==> src/rtl/round_timer_if.sv <==
// Round sequencer bus: game-logic requests in, HUD digits and round status out.
interface round_timer_if;
    logic       start;
    logic       pause_req;
    logic       ko;
    logic [2:0] state;
    logic [1:0] intro_count;
    logic [3:0] secs_tens;
    logic [3:0] secs_ones;
    logic       frame_tick;
    logic       sec_tick;
    logic       round_over;
    logic       timeout;

    modport master (
        output start, pause_req, ko,
        input  state, intro_count, secs_tens, secs_ones,
        input  frame_tick, sec_tick, round_over, timeout
    );

    modport slave (
        input  start, pause_req, ko,
        output state, intro_count, secs_tens, secs_ones,
        output frame_tick, sec_tick, round_over, timeout
    );
endinterface

==> src/rtl/round_timer_ctrl.sv <==
// Fighting-game round sequencer: prescaled frame/second enables drive an
// IDLE -> INTRO -> FIGHT (<-> PAUSED) -> OVER flow with a BCD countdown.
module round_timer_ctrl #(
    parameter int CLK_HZ        = 100_000_000,
    parameter int FRAME_HZ      = 60,
    parameter int ROUND_SECONDS = 99,
    parameter int INTRO_SECONDS = 3
) (
    input  logic         clk_in,
    input  logic         rst,
    round_timer_if.slave bus
);
    localparam int FRAME_DIV = CLK_HZ / FRAME_HZ;
    localparam int DIV_W     = (FRAME_DIV > 1) ? $clog2(FRAME_DIV) : 1;
    localparam int FRM_W     = (FRAME_HZ > 1) ? $clog2(FRAME_HZ) : 1;
    localparam logic [DIV_W-1:0] DIV_LAST    = DIV_W'(FRAME_DIV - 1);
    localparam logic [FRM_W-1:0] FRM_LAST    = FRM_W'(FRAME_HZ - 1);
    localparam logic [3:0]       RELOAD_TENS = 4'(ROUND_SECONDS / 10);
    localparam logic [3:0]       RELOAD_ONES = 4'(ROUND_SECONDS % 10);
    localparam logic [1:0]       RELOAD_INTRO = 2'(INTRO_SECONDS);

    typedef enum logic [2:0] {
        ST_IDLE   = 3'd0,
        ST_INTRO  = 3'd1,
        ST_FIGHT  = 3'd2,
        ST_PAUSED = 3'd3,
        ST_OVER   = 3'd4
    } state_t;

    state_t           state_q, state_d;
    logic [DIV_W-1:0] div_q, div_d;
    logic [FRM_W-1:0] frm_q, frm_d;
    logic [1:0]       intro_q, intro_d;
    logic [3:0]       tens_q, tens_d, ones_q, ones_d;
    logic             timeout_q, timeout_d;
    logic             round_over_q, round_over_d;
    logic             frame_tick_q, sec_tick_q;
    logic             frame_ev_s, sec_ev_s, final_s, active_s;

    assign frame_ev_s = (div_q == DIV_LAST);
    assign div_d      = frame_ev_s ? '0 : div_q + DIV_W'(1);
    assign active_s   = (state_q == ST_INTRO) || (state_q == ST_FIGHT);
    assign sec_ev_s   = frame_ev_s && active_s && (frm_q == FRM_LAST);
    assign final_s    = sec_ev_s && (tens_q == 4'd0) && (ones_q == 4'd1);

    // Free-running prescaler; frame_tick is the registered wrap event.
    always_ff @(posedge clk_in or posedge rst) begin
        if (rst) begin
            div_q        <= '0;
            frame_tick_q <= 1'b0;
        end else begin
            div_q        <= div_d;
            frame_tick_q <= frame_ev_s;
        end
    end

    // State and round datapath registers.
    always_ff @(posedge clk_in or posedge rst) begin
        if (rst) begin
            state_q      <= ST_IDLE;
            frm_q        <= '0;
            intro_q      <= 2'd0;
            tens_q       <= RELOAD_TENS;
            ones_q       <= RELOAD_ONES;
            timeout_q    <= 1'b0;
            round_over_q <= 1'b0;
            sec_tick_q   <= 1'b0;
        end else begin
            state_q      <= state_d;
            frm_q        <= frm_d;
            intro_q      <= intro_d;
            tens_q       <= tens_d;
            ones_q       <= ones_d;
            timeout_q    <= timeout_d;
            round_over_q <= round_over_d;
            sec_tick_q   <= sec_ev_s;
        end
    end

    // Next-state decision; in FIGHT ko beats the final second, which beats pause.
    always_comb begin
        state_d = state_q;
        case (state_q)
            ST_IDLE, ST_OVER: begin
                if (bus.start) state_d = ST_INTRO;
                else           state_d = state_q;
            end
            ST_INTRO: begin
                if (sec_ev_s && (intro_q == 2'd1)) state_d = ST_FIGHT;
                else                               state_d = state_q;
            end
            ST_FIGHT: begin
                if (bus.ko)             state_d = ST_OVER;
                else if (final_s)       state_d = ST_OVER;
                else if (bus.pause_req) state_d = ST_PAUSED;
                else                    state_d = state_q;
            end
            ST_PAUSED: begin
                if (bus.ko)             state_d = ST_OVER;
                else if (bus.pause_req) state_d = ST_FIGHT;
                else                    state_d = state_q;
            end
            default: state_d = ST_IDLE;
        endcase
    end

    // Counters, BCD countdown and status outputs.
    always_comb begin
        intro_d      = intro_q;
        tens_d       = tens_q;
        ones_d       = ones_q;
        timeout_d    = timeout_q;
        round_over_d = (state_d == ST_OVER) && (state_q != ST_OVER);

        if (active_s && frame_ev_s) frm_d = (frm_q == FRM_LAST) ? '0 : frm_q + FRM_W'(1);
        else if (state_q == ST_PAUSED || active_s) frm_d = frm_q;
        else frm_d = '0;

        case (state_q)
            ST_IDLE, ST_OVER: begin
                if (bus.start) begin
                    intro_d   = RELOAD_INTRO;
                    tens_d    = RELOAD_TENS;
                    ones_d    = RELOAD_ONES;
                    timeout_d = 1'b0;
                end else begin
                    intro_d = intro_q;
                end
            end
            ST_INTRO: begin
                if (sec_ev_s) intro_d = intro_q - 2'd1;
                else          intro_d = intro_q;
            end
            ST_FIGHT: begin
                // A KO freezes the digits even when it lands on the final second.
                if (bus.ko) begin
                    timeout_d = 1'b0;
                end else if (sec_ev_s) begin
                    if (ones_q == 4'd0) begin
                        ones_d = 4'd9;
                        tens_d = tens_q - 4'd1;
                    end else begin
                        ones_d = ones_q - 4'd1;
                    end
                    timeout_d = final_s;
                end else begin
                    timeout_d = timeout_q;
                end
            end
            default: intro_d = intro_q;
        endcase
    end

    assign bus.state       = state_q;
    assign bus.intro_count = intro_q;
    assign bus.secs_tens   = tens_q;
    assign bus.secs_ones   = ones_q;
    assign bus.frame_tick  = frame_tick_q;
    assign bus.sec_tick    = sec_tick_q;
    assign bus.round_over  = round_over_q;
    assign bus.timeout     = timeout_q;
endmodule

==> src/flat_wrapper.sv <==
// flat-port wrapper written by rule: the top's interface ports become plain ports
module round_timer_ctrl_flat 
#(
    parameter int CLK_HZ        = 100_000_000,
    parameter int FRAME_HZ      = 60,
    parameter int ROUND_SECONDS = 99,
    parameter int INTRO_SECONDS = 3
)
  (clk_in, rst, bus_start, bus_pause_req, bus_ko, bus_state, bus_intro_count, bus_secs_tens, bus_secs_ones, bus_frame_tick, bus_sec_tick, bus_round_over, bus_timeout);
  round_timer_if bus_i ();
  input  logic clk_in;
  input  logic rst;
  input wire logic [$bits(bus_i.start)-1:0] bus_start;
  input wire logic [$bits(bus_i.pause_req)-1:0] bus_pause_req;
  input wire logic [$bits(bus_i.ko)-1:0] bus_ko;
  output wire logic [$bits(bus_i.state)-1:0] bus_state;
  output wire logic [$bits(bus_i.intro_count)-1:0] bus_intro_count;
  output wire logic [$bits(bus_i.secs_tens)-1:0] bus_secs_tens;
  output wire logic [$bits(bus_i.secs_ones)-1:0] bus_secs_ones;
  output wire logic [$bits(bus_i.frame_tick)-1:0] bus_frame_tick;
  output wire logic [$bits(bus_i.sec_tick)-1:0] bus_sec_tick;
  output wire logic [$bits(bus_i.round_over)-1:0] bus_round_over;
  output wire logic [$bits(bus_i.timeout)-1:0] bus_timeout;
  assign bus_i.start = bus_start;
  assign bus_i.pause_req = bus_pause_req;
  assign bus_i.ko = bus_ko;
  assign bus_state = bus_i.state;
  assign bus_intro_count = bus_i.intro_count;
  assign bus_secs_tens = bus_i.secs_tens;
  assign bus_secs_ones = bus_i.secs_ones;
  assign bus_frame_tick = bus_i.frame_tick;
  assign bus_sec_tick = bus_i.sec_tick;
  assign bus_round_over = bus_i.round_over;
  assign bus_timeout = bus_i.timeout;
  round_timer_ctrl #(.CLK_HZ(CLK_HZ), .FRAME_HZ(FRAME_HZ), .ROUND_SECONDS(ROUND_SECONDS), .INTRO_SECONDS(INTRO_SECONDS)) u_core (.clk_in(clk_in), .rst(rst), .bus(bus_i));
endmodule
==> config.mk <==
export PLATFORM = ihp-sg13g2
export DESIGN_NAME = round_timer_ctrl_flat
export DESIGN_NICKNAME = d
export VERILOG_FILES = /design/src/rtl/round_timer_if.sv /design/src/rtl/round_timer_ctrl.sv /design/src/flat_wrapper.sv
export SDC_FILE = /design/constraint.sdc
export NUM_CORES = 1
export LEC_CHECK = 0
export BUFFER_PORTS_ARGS = -buffer_cell sg13g2_buf_1
export CAP_MARGIN = 40
export CORE_ASPECT_RATIO = 0.5
export CORE_MARGIN = 25
export CORE_UTILIZATION = 35
export DETAILED_ROUTE_END_ITERATION = 16
export SETUP_SLACK_MARGIN = 0.02
export SLEW_MARGIN = 10
export SYNTH_ARGS = -nofsm -noshare
export SYNTH_HDL_FRONTEND = slang
export SYNTH_SLANG_ARGS = --single-unit
export TNS_END_PERCENT = 30
==> constraint.sdc <==
create_clock -name clk_in -period 1.7 [get_ports clk_in]
set_clock_uncertainty 0.1 [all_clocks]
set_input_delay 0.085 -clock clk_in [delete_from_list [all_inputs] [get_ports clk_in]]
set_output_delay 0.085 -clock clk_in [all_outputs]
set_load 0.01 [all_outputs]
==> impl_metrics.ini, run 1 <==
[final_layout]
multi_input_area_um2 = 2000
final_cells = 300
nets = 303
final_core_util = 0.404
drive_above_1_share = 0.0833
syn2layout_area_growth_pct = 11.6
diodes = 0
n_fill_cell = 724
regArea_um2 = 2160

[setup_path]
rrSetupSlack_ns = 0.16
crit_buf_inv = 0
path_class = reg -> reg
endpoint_kind = flip-flop
cp.depth = 5
startpoint = u_core.div_q[9]
slowest_delay_ns = 0.30
cp_top_family = simple AND/OR/NAND/NOR gates
cp_slowest_cell = nand4_1
arrival_ns = 1.48
r2r_cells = 5
r2r-end = u_core.bus.intro_count[1]
cp_max_fo = 6
r2r_start = u_core.div_q[9]
crit_end = u_core.bus.intro_count[1]
cp.required_ns = 1.63
start_kind = flip-flop
crit_chain = nand3_1 > nor4_2 > nand4_1 > nand2b_1 > a221oi_1

[sta]
slew_headroom = 0.866
period_share = 0.909
worst_pin_slew_ns = 0.335
slew_violations = 0
drv_fanout = 0
hold_viol_final = 0
rsz0062_at_grt = false
setup_violations = 0
max_freq_mhz = 647
whs_ns = 0.0520
min_period_ns = 1.54
final.setup.tns_ns = 0

[synth]
synth_top_cell_area_share = 0.506
yosysSeqAreaShare = 0.506
synthCells = 253
yosysTopAreaCell = dfrbpq_1
yosys-top-cells-count = dfrbpq_1, nor2_1, inv_1, nand4_1, o21ai_1
yosysWarningCount = 1
yosysMostFrequentCell = dfrbpq_1
avgSynthCellArea_um2 = 16.8
synthFlopType = dfrbpq_1
syn_nets = 258
synth_area_um2 = 4260
synth_area_leaders = dfrbpq_1, nor2_1, xnor2_1
synth_cell_type_count = 31
ys_ff_latch = 44

[detailed_routing]
vias = 1978
vias_per_cell = 6.59
post_drt_wl_per_cell_um = 24.7
dr.first_iter.drc_count = 111
ant_nets = 0
firstDrtPassIters = 4
finalWirelength_um = 7410
post-route-drc-count = 0

[power_and_ir_drop]
clkPwrFrac = 0.302
intPower_w = 0.00186
power.leakage_nw = 459
seqPwrFrac = 0.653
switchingPower_w = 0.000347
p_comb_frac = 0.045
ir_drop_mv = 2.85
swShare = 0.158
p_per_area_nw_per_um2 = 464

[floorplan]
dieArea_um2 = 26400
num_io_pins = 22
fp.dieW_um = 206
tap_cells = 0
die_h_um = 128
start_util = 0.362
coreArea_um2 = 11800
fp-row-count = 20

[global_routing]
grt_max_degree = 9
grt_pass1_wl_um = 12100
grt_usage = 0.0397
use_metal4 = 0
use_metal3 = 0.0640
antenna_found_initial = 0
grt-ovfl-total = 0
grt_pass1_vias = 2049
use_metal2 = 0.0991
grt-busiest-layer = Metal2

[clocking]
clkLatencyLatePin_ns = 0.17
holdBufCountCts = 0
cts_max_path_buffers = 2
cts-root-buf = buf_8
cts_made_buffers = 9
h-tree-depth = 3
cts_setup_buffers = 0
cts_tree = done
cts_resized = 0
cts.clk_slew.worst_paths_ns = 0.03
cts.sinks = 44

[worst_hold_path]
hold_class = in -> reg

[flow_run]
maxCapViolCount = 0

[place]
gp_congestion = 0.483
hpwl_um = 5790
place_inst = 287
port_buffers = 21

[run_status]
status = completed
## flip-flops by register name (all words and copies together) (netlist names)
| register | count |
|---|---|
| u_core.bus.state | 3 |
| u_core.bus.intro_count | 2 |
| u_core.frm_q | 6 |
| u_core.bus.frame_tick | 1 |
| u_core.div_q | 21 |
| u_core.bus.secs_ones | 4 |
| u_core.bus.secs_tens | 4 |
| u_core.bus.timeout | 1 |
| u_core.bus.sec_tick | 1 |
| u_core.bus.round_over | 1 |
## cells in the final DEF, fill, tap and decap left out, types with 8 or more instances in the layout
cell and instances:
dfrbpq_1 44, nor2_1 34, buf_1 31, inv_1 22, nand4_1 18, o21ai_1 18
xnor2_1 15, nand2_1 13, nand3_1 11, buf_8 9, nand2b_1 8, xor2_1 8
## through the flow
stage / setup slack (ns) / power, W / area [µm²]
after floorplan: 0.358 / 0.00151 / 4260
after global placement: 0.217 / 0.00155 / 4520
after detailed placement: 0.162 / 0.00155 / 4520
after CTS: 0.142 / 0.00222 / 4750
after global routing: 0.0475 / 0.00228 / 4750
final: 0.155 / 0.00220 / 4750
## worst reg2reg max path, stage by stage, from the launching register on
cell      delay, ns
dfrbpq_1       0.23
nand3_1        0.23
nor4_2         0.23
nand4_1        0.30
nand2b_1       0.17
a221oi_1       0.15
## layer usage
metal	wire, µm	part of all wire
Metal3	3280	0.44
Metal4	93	0.013
Metal5	0	0
Metal2	4030	0.54
## power by group through the flow
stage	sequential (W)	combinational [W]	clock, W
after CTS	0.00144	0.000103	0.000679
after floorplan	0.00145	0.0000587	0
after global routing	0.00144	0.000114	0.000721
final	0.00144	0.0000997	0.000665
after global placement	0.00145	0.000101	0
after detailed placement	0.00145	0.000102	0
## area by class of cell
type,instances,area share
clock buffers,9,0.0447
clock inverters,4,0.00458
inverters,18,0.0206
multi-input cells,190,0.420
flip-flops and latches,44,0.454
repair buffers,35,0.0561
## logic make-up (layout without fill, tap and decap cells)
family,count (synthesis),after routing,synth area share
AOI/OAI and AO/OA,31,31,0.0711
xor gates and xnor gates,23,23,0.0784
buffers and inverters,19,66,0.0247
DFF,44,44,0.506
muxes,5,5,0.0213
and+or+nand+nor,131,131,0.298
## worst min path at each step
stage                                start               endpoint  slack [ns]  cells past startpoint
final                            bus_start    u_core.bus.state[2]        0.05                      3
after global routing             bus_start    u_core.bus.state[2]        0.05                      3
after CTS                        bus_start    u_core.bus.state[2]        0.04                      3
after detailed placement  u_core.div_q[18]       u_core.div_q[18]        0.19                      1
after global placement    u_core.div_q[18]       u_core.div_q[18]        0.18                      1
after floorplan                     bus_ko  u_core.bus.round_over        0.10                      2
Note: power is estimated with default switching activity, not from simulation.
==> inputs of run 2 (changes only) <==
CTS_BUF_LIST = sg13g2_buf_16   (was not set)
==> impl_metrics.ini, run 2 (same netlist as run 1, synthesis figures left out) <==
[sta]
drv_fanout = 0
period_share = 0.911
setup_violations = 0
min_period_ns = 1.55
slew_headroom = 0.867
rsz0062_at_grt = false
max_freq_mhz = 646
worst_pin_slew_ns = 0.333
final.setup.tns_ns = 0
hold_viol_final = 0
slew_violations = 0
setup_ws_ns = 0.151

[place]
dp_slack_ns = 0.162
port_buffers = 21
gp_congestion = 0.483
dpl_cell_area_um2 = 4520
hpwl_um = 5790
place_inst = 287

[global_routing]
grt_pass1_wl_um = 12100
grt_pass1_vias = 2052
grt_max_degree = 9
grt-ovfl-total = 0
grt_usage = 0.0396
antenna_found_initial = 0

[setup_path]
cp_max_fo = 6
slowest_delay_ns = 0.31
path_class = reg -> reg
crit_chain = nand3_1 > nor4_2 > nand4_1 > nand2b_1 > a221oi_1
cp_slowest_cell = nand4_1
cp.required_ns = 1.61
start_kind = flip-flop
crit_buf_inv = 0
endpoint_kind = flip-flop
arrival_ns = 1.46
cp_top_family = simple AND/OR/NAND/NOR gates

[detailed_routing]
dr.first_iter.drc_count = 119
finalWirelength_um = 7440
wl_metal3_um = 3250
wirelength_metal2_um = 4060
vias = 1959
post-route-drc-count = 0
ant_nets = 0
wl_metal4_um = 131
firstDrtPassIters = 4
post_drt_wl_per_cell_um = 24.8
vias_per_cell = 6.53

[clocking]
h-tree-depth = 3
cts_tree = done
cts.clk_slew.worst_paths_ns = 0.02
cts_setup_buffers = 0
cts_resized = 0
cts_made_buffers = 9
holdBufCountCts = 0
clkLatencyLatePin_ns = 0.16
cts_max_path_buffers = 2
cts-root-buf = buf_16
cts.sinks = 44

[final_layout]
drive_above_1_share = 0.0833
n_fill_cell = 711
final_area_um2 = 4950
largest_reg_flops = 21
multi_input_area_um2 = 2000
biggestRegsByFlops = u_core.div_q: 21 flops, u_core.frm_q: 6 flops
regArea_um2 = 2160
layout_commonest_cell = dfrbpq_1
nets = 303
final_cells = 300
regMostFlops = u_core.div_q
layout_common_cells = dfrbpq_1, nor2_1, buf_1
syn2layout_area_growth_pct = 16.2
diodes = 0

[flow_run]
maxCapViolCount = 0

[floorplan]
coreArea_um2 = 11800
fp.dieW_um = 206
num_io_pins = 22
dieArea_um2 = 26400
tap_cells = 0
die_h_um = 128
fp-row-count = 20
start_util = 0.362

[run_status]
status = completed

[power_and_ir_drop]
power.leakage_nw = 452
fin_total_pwr_w = 0.00264
p_per_area_nw_per_um2 = 534
ir_drop_mv = 2.95

[worst_hold_path]
hold_class = in -> reg
## run 2: path summary, 6_finish.rpt
path	startpoint	to	slack, ns	cells after the start
worst min-delay path	bus_start	u_core.bus.state[2]	0.05	3
worst max-delay path	u_core.div_q[9]	u_core.bus.intro_count[1]	0.15	5
worst max register to register	u_core.div_q[9]	u_core.bus.intro_count[1]	0.15	5
max in group asynchronous	rst	u_core.frm_q[0]	0.95	4
min in group asynchronous	rst	u_core.div_q[4]	0.13	2
worst min register to register	u_core.div_q[18]	u_core.div_q[18]	0.20	1
## run 2: worst register-to-register path: stages (launching register included)
cell	delay [ns]
dfrbpq_1	0.23
nand3_1	0.23
nor4_2	0.23
nand4_1	0.31
nand2b_1	0.17
a221oi_1	0.15
## run 2: per-layer routing
metal,global-route usage,vias up,share of wire
Metal4,0.000346,0,0.018
Metal5,0,-,0
Metal1,-,1012,-
Metal2,0.101,919,0.55
Metal3,0.0619,28,0.44
## run 2: layout make-up
class / instances / share of cell area
clock buffers: 9 / 0.0825
multi-input cells: 190 / 0.404
inverters: 18 / 0.0198
flip-flops and latches: 44 / 0.436
clock inverters: 4 / 0.00440
repair buffers: 35 / 0.0539
## run 2: power by group
group / switching (W) / total, W / internal (W)
sequential: 0.0000177 / 0.00144 / 0.00142
combinational: 0.0000612 / 0.0000998 / 0.0000385
clock: 0.000325 / 0.00110 / 0.000775
total: 0.000404 / 0.00264 / 0.00224
## run 2: metrics by stage
| step | util | hold WS [ns] |
|---|---|---|
| floorplan | - | 0.102 |
| global placement | 0.384 | 0.183 |
| detailed placement | 0.384 | 0.191 |
| CTS | 0.421 | 0.0497 |
| global route | 0.421 | 0.0583 |
| finish | 0.421 | 0.0548 |
==> inputs of run 3 (changes only) <==
PLACE_DENSITY_LB_ADDON = 0.1   (was not set)
==> impl_metrics.ini, run 3 (same netlist as run 1, synthesis figures left out) <==
[final_layout]
largest_reg_flops = 21
final_cells = 308
layout_commonest_cell = dfrbpq_1
final_core_util = 0.425
n_fill_cell = 720
layout_common_cells = dfrbpq_1, buf_1, nor2_1
diodes = 0
nets = 311
regMostFlops = u_core.div_q
drive_above_1_share = 0.0779
biggestRegsByFlops = u_core.div_q: 21 flops, u_core.frm_q: 6 flops
syn2layout_area_growth_pct = 17.4

[run_status]
status = completed

[floorplan]
start_util = 0.362
dieArea_um2 = 26400
num_io_pins = 22
die_h_um = 128
tap_cells = 0
coreArea_um2 = 11800
fp-row-count = 20
fp.dieW_um = 206

[clocking]
cts_setup_buffers = 0
cts.sinks = 44
clkLatencyLatePin_ns = 0.16
h-tree-depth = 3
cts_tree = done
cts_made_buffers = 9
holdBufCountCts = 0
cts_resized = 0
cts_max_path_buffers = 2
cts-root-buf = buf_16
cts.clk_slew.worst_paths_ns = 0.02

[detailed_routing]
dr.first_iter.drc_count = 77
vias = 1917
wl_metal4_um = 82
wirelength_metal2_um = 3790
post_drt_wl_per_cell_um = 24.9
firstDrtPassIters = 4
wl_metal3_um = 3800
vias_per_cell = 6.22
ant_nets = 0
finalWirelength_um = 7670
post-route-drc-count = 0

[power_and_ir_drop]
p_comb_frac = 0.038
fin_total_pwr_w = 0.00264
swShare = 0.152
seqPwrFrac = 0.546
power.leakage_nw = 448
switchingPower_w = 0.000400
p_per_area_nw_per_um2 = 527
ir_drop_mv = 6.60
intPower_w = 0.00224
clkPwrFrac = 0.416

[setup_path]
startpoint = u_core.div_q[9]
path_class = reg -> reg
arrival_ns = 1.44
cp.required_ns = 1.64
start_kind = flip-flop
r2r_start = u_core.div_q[9]
cp_max_fo = 7
endpoint_kind = flip-flop

[sta]
setup_ws_ns = 0.200
worst_pin_slew_ns = 0.341
drv_fanout = 0
period_share = 0.882
slew_headroom = 0.864
min_period_ns = 1.50
max_freq_mhz = 667
final.setup.tns_ns = 0
hold_viol_final = 0
slew_violations = 0
rsz0062_at_grt = false
setup_violations = 0

[place]
dp_slack_ns = 0.182
gp_congestion = 0.496
place_inst = 291
hpwl_um = 5940
port_buffers = 21

[global_routing]
grt_pass1_vias = 2049
antenna_found_initial = 0
grt_max_degree = 9
grt_pass1_wl_um = 12500
grt_usage = 0.0417
grt-ovfl-total = 0

[flow_run]
maxCapViolCount = 0

[worst_hold_path]
hold_class = in -> reg
hold_start = bus_start
-- run 3: changes by cell type in the layout (fill, tap and decap cells not counted) --
| cell | change |
|---|---|
| buf_1 | +9 |
| buf_4 | -1 |
-- run 3: final cells by class --
class,instances,area (µm²),area share
Clock inverter,4,21.8,0.00436
Clock buffer,9,408,0.0817
Inverter,18,98.0,0.0196
Timing Repair Buffer,43,318,0.0635
Sequential cell,44,2160,0.431
Multi-Input combinational cell,190,2000,0.400
-- run 3: power by group through the flow --
stage / clock network [W] / registers [W] / logic (W)
detailed placement: 0 / 0.00145 / 0.000101
finish: 0.00110 / 0.00144 / 0.000100
global route: 0.00116 / 0.00144 / 0.000114
CTS: 0.00112 / 0.00144 / 0.000102
floorplan: 0 / 0.00145 / 0.0000587
global placement: 0 / 0.00145 / 0.000102
-- run 3: worst max-delay path, stage by stage, from the launching register on --
cell	delay, ns
dfrbpq_1	0.23
nand3_1	0.24
or2_2	0.22
nor4_2	0.30
and4_1	0.24
o21ai_1	0.06
-- run 3: worst paths after layout --
path / end / slack (ns) / cells past startpoint
max: u_core.bus.state[1] / 0.20 / 5
min: u_core.bus.state[2] / 0.05 / 3
max reg2reg: u_core.bus.state[1] / 0.20 / 5
min reg2reg: u_core.div_q[7] / 0.20 / 1
max in group asynchronous: u_core.bus.intro_count[0] / 0.92 / 4
min in group asynchronous: u_core.div_q[1] / 0.12 / 2
-- run 3: metal layers --
metal	global-route usage	up-vias	part of all wire
Metal5	0	-	0
Metal4	0.000346	0	0.011
Metal3	0.0738	18	0.50
Metal2	0.0953	877	0.49
Metal1	-	1022	-
-- run 3: per-stage QoR --
step / hold WS, ns / instance area, µm²
2_1_floorplan: 0.102 / 4260
3_3_place_gp: 0.186 / 4540
3_5_place_dp: 0.192 / 4540
4_1_cts: 0.0457 / 4970
5_1_grt: 0.0485 / 5000
6_report: 0.0510 / 5000
